**src/rtl/dmem_arb_pkg.sv**
```systemverilog
// -----------------------------------------------------------------------------
// dmem_arb_pkg
// Shared types and default widths for the data-memory arbiter.
//   state_t : host burst FSM states (IDLE, BURST, DONE)
//   owner_t : last owner of the memory port (round-robin build only)
// -----------------------------------------------------------------------------
package dmem_arb_pkg;

    localparam int AW_DEF         = 8;
    localparam int DW_DEF         = 8;
    localparam int LENW_DEF       = 8;
    localparam int STARVE_MAX_DEF = 4;

    typedef enum logic [1:0] {
        IDLE  = 2'd0,
        BURST = 2'd1,
        DONE  = 2'd2
    } state_t;

    typedef enum logic {
        OWN_CORE = 1'b0,
        OWN_HOST = 1'b1
    } owner_t;

endpackage

```
**src/rtl/dmem_arb_burst.sv**
```systemverilog
// -----------------------------------------------------------------------------
// dmem_arb_burst
// Burst address / beat-count generator for the host port.
// Ports:
//   clk, reset_n   clock, asynchronous active-low reset
//   i_load         latch i_base and i_len (burst start)
//   i_base, i_len  burst start address and beat count
//   i_beat         a host beat used the memory port this cycle
//   o_addr         current burst address
//   o_last         the current beat is the final one of the burst
// -----------------------------------------------------------------------------
module dmem_arb_burst
    import dmem_arb_pkg::*;
#(
    parameter int AW   = AW_DEF,
    parameter int LENW = LENW_DEF
) (
    input  logic            clk,
    input  logic            reset_n,
    input  logic            i_load,
    input  logic [AW-1:0]   i_base,
    input  logic [LENW-1:0] i_len,
    input  logic            i_beat,
    output logic [AW-1:0]   o_addr,
    output logic            o_last
);

    logic [AW-1:0]   r_addr;
    logic [LENW-1:0] r_remaining;

    // NOTE: sequential state uses non-blocking assignments so every flop
    // samples the pre-edge values regardless of block ordering.
    always_ff @(posedge clk or negedge reset_n) begin
        if (!reset_n) begin
            r_addr      <= '0;
            r_remaining <= '0;
        end else if (i_load) begin
            r_addr      <= i_base;
            r_remaining <= i_len;
        end else if (i_beat) begin
            // Natural modulo-2^AW wrap: 2^AW-1 rolls over to 0.
            r_addr      <= r_addr + AW'(1);
            r_remaining <= r_remaining - LENW'(1);
        end
    end

    assign o_addr = r_addr;
    assign o_last = (r_remaining == LENW'(1));

endmodule

```
**src/rtl/dmem_arbiter.sv**
```systemverilog
// -----------------------------------------------------------------------------
// dmem_arbiter
// Shares one data-memory port between the core load/store path and a host
// burst port. Core has priority; a starvation counter forces a host beat after
// STARVE_MAX consecutive lost cycles.
// Build option: define DMEM_ARB_RR_EN for round-robin arbitration instead
// (owner alternates under contention, no starvation counter).
// Ports:
//   core_*  : core request (held until core_gnt), registered load return
//   host_*  : burst command, write beat handshake, registered read return,
//             busy / done status
//   mem_*   : data_mem interface (combinational read on mem_dout)
// -----------------------------------------------------------------------------
module dmem_arbiter
    import dmem_arb_pkg::*;
#(
    parameter int AW         = AW_DEF,
    parameter int DW         = DW_DEF,
    parameter int LENW       = LENW_DEF,
    parameter int STARVE_MAX = STARVE_MAX_DEF
) (
    input  logic            clk,
    input  logic            reset_n,
    input  logic            core_req,
    input  logic            core_we,
    input  logic [AW-1:0]   core_addr,
    input  logic [DW-1:0]   core_wdata,
    output logic            core_gnt,
    output logic [DW-1:0]   core_rdata,
    output logic            core_rvalid,
    input  logic            host_start,
    input  logic            host_we,
    input  logic [AW-1:0]   host_base,
    input  logic [LENW-1:0] host_len,
    input  logic [DW-1:0]   host_wdata,
    input  logic            host_wvalid,
    output logic            host_wready,
    output logic [DW-1:0]   host_rdata,
    output logic            host_rvalid,
    output logic            host_busy,
    output logic            host_done,
    output logic            mem_wr_en,
    output logic [AW-1:0]   mem_addr,
    output logic [DW-1:0]   mem_din,
    input  logic [DW-1:0]   mem_dout
);

    state_t        r_state;
    state_t        w_state_nxt;
    logic          r_host_we;
    logic          w_load;
    logic          w_host_pend;
    logic          w_host_win;
    logic          w_last;
    logic [AW-1:0] w_burst_addr;

    // A start is only accepted from IDLE; BURST and DONE both ignore it.
    assign w_load = (r_state == IDLE) & host_start;

    dmem_arb_burst #(
        .AW   (AW),
        .LENW (LENW)
    ) u_burst (
        .clk     (clk),
        .reset_n (reset_n),
        .i_load  (w_load),
        .i_base  (host_base),
        .i_len   (host_len),
        .i_beat  (w_host_win),
        .o_addr  (w_burst_addr),
        .o_last  (w_last)
    );

    // ---------------- FSM ----------------
    always_ff @(posedge clk or negedge reset_n) begin
        if (!reset_n) begin
            r_state   <= IDLE;
            r_host_we <= 1'b0;
        end else begin
            r_state <= w_state_nxt;
            if (w_load) r_host_we <= host_we;
        end
    end

    // NOTE: next-state is assigned a default before the case so no path
    // leaves it unassigned, which would infer a latch.
    always_comb begin
        w_state_nxt = r_state;
        case (r_state)
            IDLE:    if (host_start) w_state_nxt = (host_len == '0) ? DONE : BURST;
            BURST:   if (w_host_win && w_last) w_state_nxt = DONE;
            DONE:    w_state_nxt = IDLE;
            default: w_state_nxt = IDLE;
        endcase
    end

    // ---------------- arbitration ----------------
    // A read burst always has a beat ready; a write burst only with data.
    assign w_host_pend = (r_state == BURST) & (~r_host_we | host_wvalid);

`ifdef DMEM_ARB_RR_EN
    owner_t r_last_owner;

    // Under contention the side that did not own the port last time wins,
    // which makes ownership alternate every contended cycle.
    assign w_host_win = w_host_pend & (~core_req | (r_last_owner == OWN_CORE));

    always_ff @(posedge clk or negedge reset_n) begin
        if (!reset_n)        r_last_owner <= OWN_CORE;
        else if (w_host_win) r_last_owner <= OWN_HOST;
        else if (core_gnt)   r_last_owner <= OWN_CORE;
    end
`else
    localparam int SW = $clog2(STARVE_MAX + 1);

    logic [SW-1:0] r_starve_cnt;
    logic          w_starved;

    assign w_starved  = (r_starve_cnt == SW'(STARVE_MAX));
    assign w_host_win = w_host_pend & (~core_req | w_starved);

    always_ff @(posedge clk or negedge reset_n) begin
        if (!reset_n) begin
            r_starve_cnt <= '0;
        end else if (w_host_win || !w_host_pend) begin
            r_starve_cnt <= '0;
        end else if (core_gnt && !w_starved) begin
            r_starve_cnt <= r_starve_cnt + SW'(1);
        end
    end
`endif

    assign core_gnt    = core_req & ~w_host_win;
    assign host_wready = w_host_win & r_host_we;
    assign host_busy   = (r_state == BURST);
    assign host_done   = (r_state == DONE);

    // ---------------- memory port mux ----------------
    assign mem_wr_en = w_host_win ? r_host_we    : (core_gnt & core_we);
    assign mem_addr  = w_host_win ? w_burst_addr : core_addr;
    assign mem_din   = w_host_win ? host_wdata   : core_wdata;

    // ---------------- read return ----------------
    always_ff @(posedge clk or negedge reset_n) begin
        if (!reset_n) begin
            core_rdata  <= '0;
            core_rvalid <= 1'b0;
            host_rdata  <= '0;
            host_rvalid <= 1'b0;
        end else begin
            core_rvalid <= core_gnt & ~core_we;
            host_rvalid <= w_host_win & ~r_host_we;
            if (core_gnt && !core_we)      core_rdata <= mem_dout;
            if (w_host_win && !r_host_we)  host_rdata <= mem_dout;
        end
    end

endmodule

```
**config.mk**
```make
export PLATFORM = ihp-sg13g2
export DESIGN_NAME = dmem_arbiter
export DESIGN_NICKNAME = d
export VERILOG_FILES = /design/src/rtl/dmem_arb_pkg.sv /design/src/rtl/dmem_arb_burst.sv /design/src/rtl/dmem_arbiter.sv
export SDC_FILE = /design/constraint.sdc
export NUM_CORES = 1
export LEC_CHECK = 0
export BUFFER_PORTS_ARGS = -buffer_cell sg13g2_buf_1
export CAP_MARGIN = 25
export CORE_ASPECT_RATIO = 0.9
export CORE_MARGIN = 24
export CORE_UTILIZATION = 53
export DETAILED_ROUTE_END_ITERATION = 16
export GPL_TIMING_DRIVEN = 0
export PLACE_DENSITY = 0.87
export SLEW_MARGIN = 20
export SYNTH_ARGS = -nofsm -noshare
export SYNTH_HDL_FRONTEND = slang
export SYNTH_HIERARCHICAL = 1
export SYNTH_SLANG_ARGS = --single-unit
```
**constraint.sdc**
```tcl
create_clock -name clk -period 4 [get_ports clk]
set_clock_uncertainty 0.2 [all_clocks]
set_input_delay 0.2 -clock clk [delete_from_list [all_inputs] [get_ports clk]]
set_output_delay 0.2 -clock clk [all_outputs]
set_load 0.03 [all_outputs]
```
**ihp-sg13g2_excerpts/config.mk**
```make
# From ihp-sg13g2/config.mk (excerpt)
# The design's config.mk overrides what is set with ?=.
export DONT_USE_CELLS += \
sg13g2_lgcp_1 \
sg13g2_sighold \
sg13g2_slgcp_1 \
sg13g2_dfrbp_2
export IO_PLACER_V ?= Metal2
export IO_PLACER_H ?= Metal3
export MIN_ROUTING_LAYER    ?= Metal2
export MAX_ROUTING_LAYER    ?= Metal5
```
**ihp-sg13g2_excerpts/tech.lef**
```lef
# From ihp-sg13g2/lef/sg13g2_tech.lef (excerpt)
LAYER Metal2
  TYPE ROUTING ;
  DIRECTION VERTICAL ;
  PITCH 0.48 ;
  WIDTH 0.20 ;
END Metal2
LAYER Metal3
  TYPE ROUTING ;
  DIRECTION HORIZONTAL ;
  PITCH 0.42 ;
  WIDTH 0.20 ;
END Metal3
LAYER Metal4
  TYPE ROUTING ;
  DIRECTION VERTICAL ;
  PITCH 0.48 ;
  WIDTH 0.20 ;
END Metal4
LAYER Metal5
  TYPE ROUTING ;
  DIRECTION HORIZONTAL ;
  PITCH 0.42 ;
  WIDTH 0.20 ;
END Metal5
# From ihp-sg13g2/lef/sg13g2_stdcell.lef (excerpt)
SITE CoreSite
  CLASS CORE ;
  SIZE 0.48 BY 3.78 ;
END CoreSite
```
**ihp-sg13g2_excerpts/setRC.tcl**
```tcl
# From ihp-sg13g2/setRC.tcl (excerpt)
# kohm/um and pF/um, for estimates until the routed wires are extracted.
set_layer_rc -layer Metal2 -resistance 2.53519E-03 -capacitance 1.69121E-04
set_layer_rc -layer Metal3 -resistance 1.54329E-03 -capacitance 1.82832E-04
set_layer_rc -layer Metal4 -resistance 6.31424E-04 -capacitance 1.66454E-04
set_layer_rc -layer Metal5 -resistance 6.84051E-04 -capacitance 8.57431E-05
set_wire_rc -signal -resistance 2.07259E-03 -capacitance 1.73072E-04
set_wire_rc -clock -resistance 2.48603E-03 -capacitance 1.44812E-04
```
**ihp-sg13g2_excerpts/cells.lib**
```liberty
/* An excerpt, not the whole library; the values are those that the flow read. It holds, for a
   selection of cell families, the type with the most instances after synthesis (run 1). It also
   covers part of the worst setup path after layout (run 1). Delay tables are given for some arcs of
   that path, cut to the rows and columns near its slews and loads. The other tables are samples,
   cut to their first index points. Other cells, attributes and tables are omitted. */
/* ihp-sg13g2/lib/sg13g2_stdcell_typ_1p20V_25C.lib */
library (sg13g2_stdcell_typ_1p20V_25C) {
  delay_model : table_lookup;
  capacitive_load_unit (1,pf);
  leakage_power_unit : "1pW";
  time_unit : "1ns";
  voltage_unit : "1V";
  nom_temperature : 25;
  nom_voltage : 1.2;
  operating_conditions (sg13g2_stdcell_typ_1p20V_25C) {
    process : 1;
    temperature : 25;
    voltage : 1.2;
  }
  power_lut_template (POWER_7x7ds1) {
    variable_1 : input_transition_time;
    variable_2 : total_output_net_capacitance;
  }
  lu_table_template (TIMING_DELAY_7x7ds1) {
    variable_1 : input_net_transition;
    variable_2 : total_output_net_capacitance;
  }
  power_lut_template (passive_POWER_7x1ds1) {
    variable_1 : input_transition_time;
  }
  cell (sg13g2_buf_8) {
    area : 23.5872;
    pin (X) {
      direction : "output";
      function : "A";
      timing () {
        related_pin : "A";
        timing_sense : positive_unate;
        timing_type : combinational;
        cell_fall (TIMING_DELAY_7x7ds1) {
          index_1 ("0.0186, 0.0966");
          index_2 ("0.001, 0.1872");
          values ( \
            "0.0630408, 0.128584", \
            "0.100198, 0.166951" \
          );
        }
      }
    }
    pin (A) {
      direction : "input";
      capacitance : 0.00856578;
    }
  }
  cell (sg13g2_dfrbpq_1) {
    area : 48.9888;
    cell_leakage_power : 510.516;
    pin (Q) {
      direction : "output";
      function : "IQ";
      timing () {
        related_pin : "CLK";
        timing_sense : non_unate;
        timing_type : rising_edge;
        cell_fall (TIMING_DELAY_7x7ds1) {
          index_1 ("0.0186, 0.0966");
          index_2 ("0.001, 0.0234, 0.039");
          values ( \
            "0.154285, 0.209118, 0.243731", \
            "0.191894, 0.246853, 0.281603" \
          );
        }
      }
    }
    pin (CLK) {
      direction : "input";
      capacitance : 0.00276968;
      internal_power () {
        rise_power (passive_POWER_7x1ds1) {
          index_1 ("0.0186, 0.0966, 0.174");
          values ( \
            "0.0110468, 0.0106605, 0.0106869" \
          );
        }
      }
    }
    pin (D) {
      direction : "input";
      capacitance : 0.00141962;
    }
    pin (RESET_B) {
      direction : "input";
      capacitance : 0.00508666;
    }
    ff (IQ,IQN) {
      clear : "RESET_B'";
      clocked_on : "CLK";
      next_state : "D";
    }
  }
  cell (sg13g2_inv_1) {
    area : 5.4432;
    cell_leakage_power : 63.0032;
    pin (Y) {
      direction : "output";
      function : "!(A)";
    }
    pin (A) {
      direction : "input";
      capacitance : 0.00286745;
    }
  }
  cell (sg13g2_mux2_1) {
    area : 18.144;
    cell_leakage_power : 246.339;
    pin (X) {
      direction : "output";
      function : "(!S*A0)+(S*A1)";
      internal_power () {
        related_pin : "S";
        rise_power (POWER_7x7ds1) {
          index_1 ("0.0186, 0.0966");
          index_2 ("0.001, 0.0234");
          values ( \
            "0.00907677, 0.00945737", \
            "0.00898543, 0.00934673" \
          );
        }
      }
    }
    pin (A0) {
      direction : "input";
      capacitance : 0.00278055;
    }
    pin (A1) {
      direction : "input";
      capacitance : 0.00288461;
    }
    pin (S) {
      direction : "input";
      capacitance : 0.00505031;
    }
  }
  cell (sg13g2_nand2_1) {
    area : 7.2576;
    cell_leakage_power : 81.2456;
    pin (Y) {
      direction : "output";
      function : "!(A*B)";
    }
    pin (A) {
      direction : "input";
      capacitance : 0.00288593;
    }
    pin (B) {
      direction : "input";
      capacitance : 0.00297812;
    }
  }
  cell (sg13g2_nand2_2) {
    area : 10.8864;
    pin (Y) {
      direction : "output";
      function : "!(A*B)";
      timing () {
        related_pin : "B";
        timing_sense : negative_unate;
        timing_type : combinational;
        cell_fall (TIMING_DELAY_7x7ds1) {
          index_1 ("0.174, 0.3294, 0.6408");
          index_2 ("0.001, 0.0468, 0.078");
          values ( \
            "0.0707263, 0.201703, 0.271956", \
            "0.0874377, 0.253501, 0.332187", \
            "0.109149, 0.33448, 0.431088" \
          );
        }
      }
    }
    pin (A) {
      direction : "input";
      capacitance : 0.00559162;
    }
    pin (B) {
      direction : "input";
      capacitance : 0.00571313;
    }
  }
  cell (sg13g2_nor3_1) {
    area : 9.072;
    pin (Y) {
      direction : "output";
      function : "!(A+B+C)";
      timing () {
        related_pin : "B";
        timing_sense : negative_unate;
        timing_type : combinational;
        cell_rise (TIMING_DELAY_7x7ds1) {
          index_1 ("0.0966, 0.174, 0.3294, 0.6408");
          index_2 ("0.001, 0.0234");
          values ( \
            "0.0964829, 0.298894", \
            "0.112423, 0.325133", \
            "0.133441, 0.375226", \
            "0.161297, 0.45986" \
          );
        }
      }
    }
    pin (A) {
      direction : "input";
      capacitance : 0.00301098;
    }
    pin (B) {
      direction : "input";
      capacitance : 0.00302226;
    }
    pin (C) {
      direction : "input";
      capacitance : 0.00289876;
    }
  }
  cell (sg13g2_o21ai_1) {
    area : 9.072;
    cell_leakage_power : 126.64;
    pin (Y) {
      direction : "output";
      function : "!((A1+A2)*B1)";
      timing () {
        related_pin : "A2";
        timing_sense : negative_unate;
        timing_type : combinational;
        cell_fall (TIMING_DELAY_7x7ds1) {
          index_1 ("0.0966, 0.174, 0.3294");
          index_2 ("0.001, 0.0234");
          values ( \
            "0.0625656, 0.168741", \
            "0.0752713, 0.197652", \
            "0.0903018, 0.244209" \
          );
        }
      }
    }
    pin (A1) {
      direction : "input";
      capacitance : 0.00337155;
    }
    pin (A2) {
      direction : "input";
      capacitance : 0.0033406;
    }
    pin (B1) {
      direction : "input";
      capacitance : 0.00320963;
    }
  }
}
```
## After elaboration in Yosys (flattened, before gate mapping)

Cells that the tools add are included.

- Logic and storage cells: 59
- Output and inout port bits: 39
- Input port bits: 55
- Flip-flop bits (word level): 40

- Multiplexer cells: 13
- Equal/unequal tests: 6
- Reduce and logical (&&, ||, !) cells: 14
- Add/sub/neg operators: 3
- Bitwise operators: 14

Operator list:

| kind | count |
|---|---|
| $mux W8 | 6 |
| $add A8 B1 Y8 const B | 1 |
| $and A1 B1 Y1 | 8 |
| $eq A8 B1 Y1 const B | 1 |
| $logic_not A8 Y1 | 1 |
| $sub A8 B1 Y8 const B | 1 |
| $mux W2 | 3 |
| $mux W3 | 2 |
| $logic_and A1 B1 Y1 | 4 |
| $logic_not A1 Y1 | 4 |
| $not A1 Y1 | 4 |
| $pmux W2 S2 | 1 |
| $reduce_bool A2 Y1 | 2 |
| $add A3 B1 Y3 const B | 1 |
| $eq A3 B3 Y1 const B | 1 |
| $eq A2 B1 Y1 const B | 1 |
| $eq A2 B2 Y1 const B | 1 |
| $logic_not A2 Y1 | 1 |
| $ne A2 B1 Y1 const B | 1 |
| $ne A2 B2 Y1 const B | 1 |
| $or A1 B1 Y1 | 2 |
| $reduce_and A2 Y1 | 1 |
| $logic_or A1 B1 Y1 | 1 |
| $mux W1 | 1 |

## Longest topological paths before layout

Gate-level depths: netlist (run 1).

- Depth in word-level cells: 9
- Gate-level depth with buffers: 10
- Gate-level depth less buffers: 8

## By module

Netlist (run 1), hierarchy kept.

By module, submodules not included:

| module | instances | area each (µm²) | cells an instance | seq. area each (µm²) |
|---|---|---|---|---|
| dmem_arbiter | 1 | 2224.5 | 98 | 1175.7 |
| dmem_arb_burst | 1 | 1500.5 | 89 | 783.8 |

## Least setup slack after synthesis (run 1)

OpenSTA, ideal clock, no wires.

- Path type: reg2reg
- Start: register r_starve_cnt[1]
- End: register u_burst.r_addr[6], in the netlist u_burst/o_addr[6]
- Required time: 3.674 ns
- Period minus slack after synthesis: 1.763 ns
- Buffers on the path: 2
- Stages on the path, launching flop included: 11
- Data arrival time: 1.437 ns
- Slack: 2.237 ns
- Library setup time: 0.126 ns
- Cells stage by stage: dfrbpq_1 > nand2b_2 > o21ai_1 > nand2_2 > buf_8 > buf_16 > inv_1 > nand4_1 > nor3_1 > xnor2_1 > o21ai_1

- Longest elaborated chain between the ends: 4

RTL lines:

| element | RTL line | RTL |
|---|---|---|
| from (decl) | dmem_arbiter.sv:116 | `logic [SW-1:0] r_starve_cnt;` |
| from (signal assigned) | dmem_arbiter.sv:128 | `r_starve_cnt <= r_starve_cnt + SW'(1);` |
| $eq A3 B3 Y1 | dmem_arbiter.sv:119 | `assign w_starved = (r_starve_cnt == SW'(STARVE_MAX));` |
| $or A1 B1 Y1 | dmem_arbiter.sv:120 | `assign w_host_win = w_host_pend & (~core_req \| w_starved);` |
| $and A1 B1 Y1 | dmem_arbiter.sv:120 |  |
| net w_host_win | dmem_arbiter.sv:53 | `logic w_host_win;` |
| $reduce_bool A2 Y1 (no line) | - |  |
| to (signal assigned) | dmem_arb_burst.sv:38 | `r_addr <= i_base;` |
| to (signal assigned) | dmem_arb_burst.sv:42 | `r_addr <= r_addr + AW'(1);` |
| to (decl) | dmem_arb_burst.sv:28 | `logic [AW-1:0] r_addr;` |

The timed path passes the listed nets, and every way through them passes these cells.
A chain may end at the register's enable or synchronous reset.

## Final worst setup path (run 1)

Ends and elaborated chain as after synthesis.

## The excerpt's cells in the synthesized netlist (run 1)

Instances and area:

| cell type | count | area (µm²) |
|---|---|---|
| dfrbpq_1 | 40 | 1959.6 |
| mux2_1 | 26 | 471.7 |
| nand2_1 | 19 | 137.9 |
| o21ai_1 | 17 | 154.2 |
| inv_1 | 10 | 54.4 |
| nor3_1 | 5 | 45.4 |
| buf_8 | 1 | 23.6 |
| nand2_2 | 1 | 10.9 |
| types not in the excerpt (20) | 68 | 867.2 |
| all cells | 187 | 3724.9 |

## Slew, load and delay along the final worst setup path (run 1)

With extracted wires. A load is pins plus wire; the timer also models wire resistance, so a delay can differ from the table's value at that load.

- Path type: reg2reg
- Clock arrival at the launching flip-flop: 0.2168 ns

Arc by arc:

| cell type | timing arc | transitions | input wire delay (ns) | input slew (ns) | fanout | load (pF) | arc delay (ns) |
|---|---|---|---|---|---|---|---|
| dfrbpq_1 | CLK -> Q | rise -> fall | 0.0000 | 0.0371 | 4 | 0.0192 | 0.2077 |
| nand2b_2 | A_N -> Y | fall -> fall | 0.0003 | 0.0668 | 4 | 0.0180 | 0.1463 |
| o21ai_1 | A2 -> Y | fall -> rise | 0.0001 | 0.0720 | 4 | 0.0202 | 0.2178 |
| nand2_2 | B -> Y | rise -> fall | 0.0002 | 0.2281 | 1 | 0.0119 | 0.1105 |
| buf_8 | A -> X | fall -> fall | 0.0002 | 0.0684 | 2 | 0.0099 | 0.0899 |
| buf_1 | A -> X | fall -> fall | 0.0001 | 0.0211 | 8 | 0.0597 | 0.1897 |
| buf_16 | A -> X | fall -> fall | 0.0004 | 0.1884 | 3 | 0.0200 | 0.1316 |
| buf_1 | A -> X | fall -> fall | 0.0003 | 0.0269 | 8 | 0.0537 | 0.1784 |
| inv_1 | A -> Y | fall -> rise | 0.0012 | 0.1703 | 7 | 0.0351 | 0.1967 |
| nand4_1 | D -> Y | rise -> fall | 0.0002 | 0.1665 | 5 | 0.0255 | 0.3279 |
| nor3_1 | B -> Y | fall -> rise | 0.0002 | 0.3037 | 1 | 0.0098 | 0.2230 |
| xnor2_1 | B -> Y | rise -> rise | 0.0002 | 0.1824 | 1 | 0.0063 | 0.1397 |
| o21ai_1 | A2 -> Y | rise -> fall | 0.0001 | 0.1038 | 1 | 0.0025 | 0.0710 |

- Data arrival time: 2.4504 ns
- Required time: 3.8987 ns
- Slack: 1.4483 ns

==> summary.md, run 1 <==
| Metric | Value |
|---|---|
| Total grt overflow | `0` |
| Final WS setup | `1448 ps` |
| Number of max-fanout violations in the final report | `0` |
| Critical path launch point type | `flop` |
| Post-DP HPWL | `about 7400 microns` |
| Post-Route WL | `between 9000 and 10000 microns` |
| Status | `complete, no violations` |
| # setup viols final | `0` |
| Setup WS pre-CTS | `1478 ps` |
| CP endpoint kind | `flop` |
| Worst-case clock buffer depth | `2` |
| Post-Syn Area per Cell | `about 20 sq um` |
| Setup TNS | `0 ps` |
| Utilization after layout | `roughly 76%` |
| Residual DRC | `0` |
| RSZ-0062 raised after global routing | `false` |
| First-pass GRT wire length | `13900 microns` |
| Die Area | `approximately 17000 sq um` |
| Vias after detailed routing | `1845` |
| Placer Congestion | `between 0.5 and 0.6` |
| WP data required | `between 3000 and 4000 ps` |
| ANT nets after route | `0` |
| DR iter-0 viols | `143` |
| CTS Sinks | `40` |
| Slew Limit Fails | `0` |
| CTS Buf Count | `9` |
| Die Wd | `around 140 microns` |
| Max-slew headroom | `a little over 80%` |
| CTS resizes | `0` |
| DR vias/cell | `~5.6` |
| Vias in the first global route | `~2000` |
| Metal3 routed WL | `between 3000 and 4000 microns` |
| Register area share after synthesis | `52.61%` |
| Rows | `20` |
| CTS root buffer | `buf_4` |
| Largest net degree at the start of global routing | `9` |
| Most common cell after layout, fill and taps aside | `buf_1` |
| CTS tree | `done` |
| # diodes | `0` |
| CP Max Fanout | `8` |
| Metal2 Routed Length | `between 5000 and 6000 microns` |
| Slew @ Worst Pin | `459.0 ps` |
| Synth Instances | `187` |
| Worst-Skew Late Latency | `roughly 220 ps` |
| Tot GR Track Use | `under 10%` |
| Max IR drop VDD | `roughly 2700 uV` |
| Net Count, Synth | `around 240` |
| Tapcell count | `0` |
| Mapped Area | `3725 sq um` |
| Pleak | `between 100 and 150 nW` |
| Antenna violations before repair | `0` |
| Core box area | `6677 sq um` |
| Syn-to-layout area delta | `35.75%` |
| Drt first pass iters | `4` |
| Top layer in use | `Metal4` |
| Initial Utilization | `between 50% and 60%` |
| Final min period | `approximately 2600 ps` |
| Pwr/cell area | `323.6 nW/um^2` |
| # port buffers | `93` |
| IO Count | `94` |
| Fmax | `391.9 MHz` |
| Yosys warnings | `4` |
| Metal4 WL | `between 400 and 500 microns` |
| Worst Path Arrival | `approximately 2500 ps` |
| Final nets | `between 300 and 400` |
| WS Path Type | `reg -> reg` |
| Final cycle utilization of the critical path | `63.79%` |
| Worst Hold Class | `in -> reg` |
| Yosys reg bits | `40` |
| Share of post-route cells with drive strength above 1 | `7.295%` |
| Die H | `between 100 and 150 microns` |
| Most frequent cells in the layout | `buf_1 (110), dfrbpq_1 (40), mux2_1 (26), dlygate4sd3_1 (26), nand2_1 (19)` |
| Clk slew on worst S/H paths | `roughly 40 ps` |
| Distinct cells, synth | `28` |
| Routed wire per std cell | `about 28 microns` |
| Max Cap Viol | `0` |
| CTS H-tree depth | `3` |
| Final hold vios | `0` |
==> stage by stage <==
stage,power (mW),std cells,hold WS (ps),instance area [sq um]
floorplan,1.282,187,89.55,3725
global placement,1.424,280,106.9,4400
detailed placement,1.461,294,111.1,4502
CTS,1.644,329,2.646,5057
global route,1.721,329,16.33,5057
finish,1.637,329,15.31,5057
==> power breakdown <==
| group | switching [mW] | total, mW | internal, mW |
|---|---|---|---|
| clock | 0.0834 | 0.166 | 0.0823 |
| combinational | 0.339 | 0.629 | 0.290 |
| sequential | 0.0759 | 0.842 | 0.766 |
| total | 0.498 | 1.64 | 1.14 |
==> synth_stat cells <==
cell      number  area share, %
and3_1         2           0.68
inv_1         10            1.5
nor2_1         8            1.6
nor2b_1        4           0.97
mux2_1        26             13
buf_1          3           0.58
o21ai_1       17            4.1
a21oi_1        3           0.73
nand4_1        1           0.29
nand2_1       19            3.7
nand2b_2       1           0.39
nor4_1         4            1.2
nor3_1         5            1.2
nand3b_1       2           0.68
xor2_1         6            2.3
buf_8          1           0.63
and4_1         1           0.39
a22oi_1        1           0.29
mux2_2         8            4.3
dfrbpq_1      40             53
a21o_1         3            1.0
nand2_2        1           0.29
buf_16         1            1.2
buf_4          2           0.78
nand2b_1       4           0.97
nor3_2         1           0.44
nand3_1        4           0.97
xnor2_1        9            3.5
==> repair_timing <==
item,in CTS,in global routing
hold endpoints to repair,34,0
setup buffers,0,0
hold buffers,26,0
setup endpoints to repair,0,0
==> final timing paths <==
check                      cells past startpoint                 to  slack [ps]       startpoint
min in group asynchronous                      2        host_rvalid         110          reset_n
max reg2reg                                   12  u_burst/o_addr[6]        1450  r_starve_cnt[1]
min                                            3    r_starve_cnt[0]          20         core_req
max in group asynchronous                      4    r_starve_cnt[1]        2900          reset_n
min reg2reg                                    1      host_rdata[0]         120    host_rdata[0]
max                                           12  u_burst/o_addr[6]        1450  r_starve_cnt[1]
==> critical path, stage by stage, from the launching register on <==
cell and delay [ps]:
dfrbpq_1 210, nand2b_2 150, o21ai_1 220, nand2_2 110, buf_8 90, buf_1 190, buf_16 130, buf_1 180
inv_1 200, nand4_1 330, nor3_1 220, xnor2_1 140, o21ai_1 70
==> logic make-up (layout without fill, tap and decap cells) <==
family / Yosys count / count (layout) / share of synthesized area, %
xor gates and xnor gates: 15 / 15 / 5.845
and+or+nand+nor: 57 / 57 / 13.74
muxes: 34 / 34 / 16.95
AOI/OAI and AO/OA: 24 / 24 / 6.185
DFF: 40 / 40 / 52.61
buffers and inverters: 17 / 159 / 4.676
==> cell type report <==
cell class / count / area, sq um
Multi-Input combinational cell: 130 / 1591
Fill cell: 276 / 1620
Timing Repair Buffer: 133 / 1201
Inverter: 10 / 54.43
Sequential cell: 40 / 1960
Clock buffer: 9 / 130.6
Buffer: 7 / 119.8
==> per-layer routing <==
| layer | GRT usage [%] | vias to the layer above |
|---|---|---|
| Metal3 | 9.704 | 52 |
| Metal5 | 0 | - |
| Metal2 | 20.94 | 828 |
| Metal4 | 0.6166 | 0 |
| Metal1 | - | 965 |
==> state kept, by name, summed over array words and instances (netlist names) <==
name / flops
core_rdata: 8
host_rdata: 8
u_burst/o_addr: 8
u_burst/r_remaining: 8
r_starve_cnt: 3
r_state: 2
core_rvalid: 1
host_rvalid: 1
r_host_we: 1
No activity file was read; power rests on OpenSTA's default activity.
==> inputs of run 2 (changes only) <==
--- a/config.mk
+++ b/config.mk
@@ -5,14 +5,15 @@
 export SDC_FILE = /design/constraint.sdc
 export NUM_CORES = 1
 export LEC_CHECK = 0
+export ABC_AREA = 1
 export BUFFER_PORTS_ARGS = -buffer_cell sg13g2_buf_1
 export CAP_MARGIN = 25
 export CORE_ASPECT_RATIO = 0.9
 export CORE_MARGIN = 24
-export CORE_UTILIZATION = 53
+export CORE_UTILIZATION = 50
 export DETAILED_ROUTE_END_ITERATION = 16
 export GPL_TIMING_DRIVEN = 0
-export PLACE_DENSITY = 0.87
+export PLACE_DENSITY = 0.81
 export SLEW_MARGIN = 20
 export SYNTH_ARGS = -nofsm -noshare
 export SYNTH_HDL_FRONTEND = slang
==> constraint.sdc (replaced) <==
create_clock -name clk -period 2.47 [get_ports clk]
set_clock_uncertainty 0.2 [all_clocks]
set_input_delay 0.1235 -clock clk [delete_from_list [all_inputs] [get_ports clk]]
set_output_delay 0.1235 -clock clk [all_outputs]
set_load 0.03 [all_outputs]
==> run 2 against run 1 <==
Net effect: register-to-register slack got worse by 760 ps; total power rose by 52%; clock power rose by 64%; first-iteration DRC count rose by 52%; critical path type is now in -> reg; largest cell class unchanged; highest routed layer unchanged.
==> summary.md, run 2 <==
| Metric | Value |
|---|---|
| Die H | `roughly 130 microns` |
| Worst hold path startpoint | `host_wvalid` |
| Worst Reg2Reg Path Length in Cells | `10` |
| Worst-case clock buffer depth | `2` |
| Final min period | `about 1900 ps` |
| Yosys top cell area share | `49.43%` |
| Most frequent cells in the layout | `buf_1 (112), nand2_1 (64), dfrbpq_1 (40)` |
| First-pass GRT wire length | `roughly 16000 microns` |
| Most frequent cell after synthesis | `nand2_1` |
| Area contributors post-synth | `dfrbpq_1 (49%), nand2_1 (12%), o21ai_1 (8.9%)` |
| Max Cap Viol | `0` |
| CTS Buf Count | `9` |
| Hold-critical path depth | `5` |
| IO Count | `94` |
| Yosys reg bits | `40` |
| Post-Route WL | `10650 microns` |
| Worst-Skew Late Latency | `between 200 and 250 ps` |
| Fmax | `around 530 MHz` |
| CP endpoint kind | `flop` |
| Drt first pass iters | `4` |
| Max-slew headroom | `90.08%` |
| CTS root buffer | `buf_4` |
| Worst flop-to-flop path endpoint | `u_burst/o_addr[3]` |
| DR iter-0 viols | `218` |
| Post-DP HPWL | `about 8100 microns` |
| Syn-to-layout area delta | `36.20%` |
| CTS Sinks | `40` |
| Switching pwr | `0.8264 mW` |
| Final hold vios | `0` |
| Clk slew on worst S/H paths | `around 40 ps` |
| # diodes | `0` |
| Core box area | `roughly 7400 sq um` |
| Initial Utilization | `between 50% and 60%` |
| CTS resizes | `0` |
| Tot GR Track Use | `roughly 7.9%` |
| Utilization after layout | `72.67%` |
| Tapcell count | `0` |
| Mapped Area | `3964 sq um` |
| Share of post-route cells with drive strength above 1 | `7.494%` |
| R2R Setup Slk | `690 ps` |
| Synth Flop Type | `dfrbpq_1` |
| WS Path Type | `in -> reg` |
| Slew @ Worst Pin | `~250 ps` |
| Placed insts | `slightly below 400` |
| Hold_ws | `roughly 59 ps` |
| Net Count, Synth | `332` |
| # port buffers | `93` |
| Placer Congestion | `around 0.63` |
| Overall power | `2.484 mW` |
| Area leader, netlist | `dfrbpq_1` |
| Setup TNS | `0 ps` |
| # setup viols final | `0` |
| DR vias/cell | `roughly 5.6` |
| Worst Hold End | `r_starve_cnt[0]` |
| Fin cells | `427` |
| Clock share of power | `a little over a tenth` |
| Rows | `21` |
| Register area share after synthesis | `49.43%` |
| Max IR drop VDD | `about 4300 uV` |
| ANT nets after route | `0` |
| Final cycle utilization of the critical path | `76.89%` |
| Pwr/cell area | `~460 nW/um^2` |
| Top cells by count, synth | `nand2_1 (64), dfrbpq_1 (40), inv_1 (39), o21ai_1 (39), nor2_1 (19)` |
| CTS H-tree depth | `3` |
| Vias in the first global route | `roughly 2400` |
| Status | `complete, no violations` |
| Yosys warnings | `4` |
| Die Area | `between 15000 and 20000 sq um` |
| Worst Path Arrival | `roughly 1800 ps` |
| Number of max-fanout violations in the final report | `0` |
| RR Startpoint | `r_state[1]` |
| Logic pwr share | `roughly 36%` |
| Die Wd | `141.9 microns` |
| Most common cell after layout, fill and taps aside | `buf_1` |
| Net Sw Frac | `33.27%` |
| Post-Syn Area per Cell | `approximately 14 sq um` |
| Vias after detailed routing | `between 2000 and 2500` |
| Final nets | `about 480` |
| Routed wire per std cell | `about 25 microns` |
| Slew Limit Fails | `0` |
| Critical path launch point type | `primary input` |
| Pleak | `about 160 nW` |
| Synth Instances | `between 200 and 300` |
| Total grt overflow | `0` |
| Seq pwr share | `between 50% and 60%` |
| WP data required | `~2400 ps` |
| Largest net degree at the start of global routing | `9` |
| RSZ-0062 raised after global routing | `false` |
| Antenna violations before repair | `0` |
| Residual DRC | `0` |
| CP Max Fanout | `8` |
| Worst Hold Class | `in -> reg` |
| Int Pwr | `roughly 1.7 mW` |
| Distinct cells, synth | `28` |
| CTS tree | `done` |
[run 2: cell count changes in the layout (fill, tap and decap cells not counted), moves of 4 or more]
cell           before  now
a22oi_1             1   11
dlygate4sd3_1      26   31
inv_1              10   39
mux2_1             26    0
mux2_2              8    0
nand2_1            19   64
nand3_1             4   18
nor2_1              8   19
o21ai_1            17   39
xnor2_1             9    5
xor2_1              6    2
[run 2: what timing repair did]
item | in CTS | in global routing
hold buffers | 31 | 0
hold endpoints to repair | 39 | 0
setup buffers | 0 | 0
[run 2: cell families after synthesis]
logic type / after synthesis / synth area share, %
buf+inv: 53 / 9.337
flops: 40 / 49.43
compound gates: 55 / 13.35
xor+xnor: 7 / 2.563
simple gates: 122 / 25.31
[run 2: critical path: stages]
cell and delay, ps:
dlygate4sd3_1 350, buf_1 70, nand2_1 80, nor2_1 180, buf_4 150, buf_1 170
nor2_1 150, buf_1 120, buf_1 170, a22oi_1 140, o21ai_1 80
[run 2: through the flow]
stage               setup slack (ps)  cell area, sq um
floorplan                       1218              3964
global placement               945.1              4639
detailed placement             789.2              4763
CTS                            664.9              5400
global route                   430.3              5400
finish                         570.7              5400
[run 2: metal layers]
| layer | routed length [microns] | track usage [%] |
|---|---|---|
| Metal5 | 0 | 0 |
| Metal3 | 4679 | 11.77 |
| Metal4 | 507 | 0.6843 |
| Metal2 | 5464 | 20.23 |
[run 2: layout make-up]
type | count | area [sq um]
Sequential cell | 40 | 1960
Timing Repair Buffer | 141 | 1305
Buffer | 9 | 114.3
Multi-Input combinational cell | 184 | 1635
Clock buffer | 9 | 130.6
Inverter | 44 | 255.8
Fill cell | 359 | 2030
[run 2: how the worst max path moves through the flow]
stage                     from                endpoint  depth (start not counted)
floorplan           r_state[1]  u_burst/r_remaining[6]                         10
global placement       reset_n             host_rvalid                          1
detailed placement  r_state[1]       u_burst/o_addr[1]                         11
CTS                 host_start       u_burst/o_addr[1]                         12
global route        host_start  u_burst/r_remaining[6]                         13
finish              host_start       u_burst/o_addr[3]                         11
[run 2: power by group through the flow]
| stage | Clock, mW | Sequential, mW | Combinational [mW] |
|---|---|---|---|
| 3_3_place_gp | 0 | 1.31 | 0.801 |
| 5_1_grt | 0.300 | 1.33 | 0.997 |
| 2_1_floorplan | 0 | 1.36 | 0.525 |
| 4_1_cts | 0.278 | 1.30 | 0.893 |
| 6_report | 0.272 | 1.31 | 0.902 |
| 3_5_place_dp | 0 | 1.32 | 0.843 |
==> inputs of run 3 (changes only) <==
--- a/config.mk
+++ b/config.mk
@@ -10,10 +10,10 @@
 export CAP_MARGIN = 25
 export CORE_ASPECT_RATIO = 0.9
 export CORE_MARGIN = 24
-export CORE_UTILIZATION = 50
+export CORE_UTILIZATION = 45
 export DETAILED_ROUTE_END_ITERATION = 16
 export GPL_TIMING_DRIVEN = 0
-export PLACE_DENSITY = 0.81
+export PLACE_DENSITY = 0.77
 export SLEW_MARGIN = 20
 export SYNTH_ARGS = -nofsm -noshare
 export SYNTH_HDL_FRONTEND = slang
==> constraint.sdc (replaced) <==
create_clock -name clk -period 1.7 [get_ports clk]
set_clock_uncertainty 0.2 [all_clocks]
set_input_delay 0.085 -clock clk [delete_from_list [all_inputs] [get_ports clk]]
set_output_delay 0.085 -clock clk [all_outputs]
set_load 0.03 [all_outputs]
==> run 3 against run 2 <==
Net effect: the run now ends with negative hold slack unresolved; cell count up 0.23%; sequential power up 45%; critical path depth down 4.
==> summary.md, run 3 (synthesis results as in run 2) <==
| Metric | Value |
|---|---|
| Placer Congestion | `about 0.61` |
| Net Sw Frac | `between 30% and 40%` |
| Post-Route WL | `roughly 10000 microns` |
| WP data required | `around 1400 ps` |
| Slew @ Worst Pin | `239.3 ps` |
| Tot GR Track Use | `around 7.0%` |
| Syn-to-layout area delta | `37.03%` |
| Die Area | `roughly 20000 sq um` |
| Register area | `slightly below 2000 sq um` |
| Status | `finished, violations left` |
| Die H | `137.0 microns` |
| Final hold vios | `1` |
| CP endpoint kind | `output pin` |
| CP Max Fanout | `8` |
| Share of post-route cells with drive strength above 1 | `between 10% and 20%` |
| Worst-Skew Late Latency | `220 ps` |
| Hold_ws | `-14.76 ps` |
| Clk slew on worst S/H paths | `approximately 40 ps` |
| Largest net degree at the start of global routing | `9` |
| Post-route cell area | `about 5400 sq um` |
| Setup repair bufs after CTS | `0` |
| Tapcell count | `0` |
| Worst-case clock buffer depth | `2` |
| Pwr/cell area | `~670 nW/um^2` |
| Rows | `22` |
| Total grt overflow | `0` |
| Metal3 Usage GRT | `10.85%` |
| CTS Sinks | `40` |
| Max Cap Viol | `0` |
| DR iter-0 viols | `160` |
| Critical path launch point type | `flop` |
| Final nets | `485` |
| # port buffers | `between 90 and 100` |
| Antenna violations before repair | `0` |
| Final WS setup | `around 130 ps` |
| First-pass GRT wire length | `~16000 microns` |
| Failing checks | `negative hold slack` |
| Worst Reg2Reg Path Length in Cells | `10` |
| WS Path Type | `reg -> out` |
| Logic pwr share | `a little over a third` |
| Final min period | `around 1600 ps` |
| Hold-critical path depth | `4` |
| RSZ-0062 raised after global routing | `false` |
| Multi-input logic area | `approximately 1600 sq um` |
| Fillers | `423` |
| Vias in the first global route | `around 2400` |
| Metal4 Usage GRT | `less than 1%` |
| Routed wire per std cell | `around 24 microns` |
| CTS H-tree depth | `3` |
| Placed Area | `approximately 4800 sq um` |
| Residual DRC | `0` |
| # setup viols final | `0` |
| Number of max-fanout violations in the final report | `0` |
| Clock share of power | `between 10% and 20%` |
| DR vias/cell | `5.523` |
| Int Pwr | `between 2 and 2.5 mW` |
| Setup WS pre-CTS | `-33.34 ps` |
| Most frequent cells in the layout | `buf_1 (101), nand2_1 (64), dfrbpq_1 (40)` |
| Drt first pass iters | `4` |
| Post-DP HPWL | `approximately 8000 microns` |
| Pleak | `208.8 nW` |
| CP Cell Sequence | `nand2_2, nor2_2, nand2_2, buf_4, buf_2, o21ai_1, buf_1` |
| Slowest CP cell | `dfrbpq_1` |
| Core box area | `8223 sq um` |
| Final cycle utilization of the critical path | `around 92%` |
| Max-slew headroom | `around 90%` |
| Seq pwr share | `a little over half` |
| Max IR drop VDD | `between 10000 and 15000 uV` |
| CTS tree | `done` |
| IO Count | `94` |
| Most frequent CP cell | `nand2_2` |
| Worst Path Arrival | `between 1000 and 1500 ps` |
| Initial Utilization | `about half` |
| Slowest stage delay, CP | `220 ps` |
| GRT busiest layer | `Metal2` |
| GRT Metal2 Usage | `approximately 17%` |
| Slew Limit Fails | `0` |
| ANT nets after route | `0` |
| Most common cell after layout, fill and taps aside | `buf_1` |
| Die Wd | `approximately 150 microns` |
| Vias after detailed routing | `approximately 2400` |
| Worst Hold Class | `in -> reg` |
| Fmax | `between 600 and 700 MHz` |
| CTS Buf Count | `9` |
| # diodes | `0` |
| CTS root buffer | `buf_4` |
| Switching pwr | `between 1 and 1.5 mW` |
==> run 3: changes by cell type in the layout (fill, tap and decap cells not counted), sizes merged <==
cell  before  now
buf      128  129
==> run 3: cell type report <==
class                      count  area share, %
clock buffer                   9          2.405
buffer                         9          2.104
sequential                    40          36.07
inverter                      44          4.709
timing repair buffer         142          24.55
multi-input combinational    184          30.16
==> run 3: what timing repair did <==
action / in CTS / in global routing
hold endpoints to repair: 38 / 0
endpoints found under the setup margin: 3 / 26
resized for setup: 1 / 12
hold buffers: 31 / 0
==> run 3: critical path: cells and delay by family (launching register included) <==
kind	cells	cell delay, ps
AO/OA/AOI/OAI	1	100
buffers and inverters	3	410
flip-flops	1	220
AND/OR/NAND/NOR	3	330
==> run 3: worst paths after layout <==
path / from / end / slack, ps
hold reg to reg: core_rdata[2] / core_rdata[2] / 90
max in group asynchronous: reset_n / u_burst/o_addr[4] / 880
setup / recovery: r_state[0] / mem_din[3] / 130
setup reg to reg: r_state[0] / u_burst/r_remaining[6] / 160
hold / removal: host_start / r_host_we / -10
min in group asynchronous: reset_n / u_burst/r_remaining[7] / 120
==> run 3: per-layer routing <==
layer / wire, microns / share of wire (%) / vias to the layer above
Metal1: - / - / 1225
Metal2: 5351 / 51 / 1068
Metal3: 4564 / 44 / 71
Metal4: 480 / 4.6 / 0
Metal5: 0 / 0 / -
==> run 3: metrics by stage <==
stage | util [%] | hold slack, ps | power [mW] | TNS, ps | cells
global route | 66.06 | 30.87 | 3.830 | 0 | 428
floorplan | - | -17.99 | 2.743 | 0 | 277
detailed placement | 58.01 | 51.89 | 3.149 | -52.74 | 388
CTS | 65.78 | 1.314 | 3.600 | 0 | 428
global placement | 56.42 | 66.80 | 3.074 | 0 | 370
finish | 66.06 | -14.76 | 3.615 | 0 | 428
==> run 3: power by group through the flow <==
stage | clock [mW] | combinational (mW) | sequential [mW]
finish | 0.393 | 1.32 | 1.90
global route | 0.436 | 1.46 | 1.93
CTS | 0.405 | 1.30 | 1.90
floorplan | 0 | 0.763 | 1.98
global placement | 0 | 1.17 | 1.90
detailed placement | 0 | 1.24 | 1.91
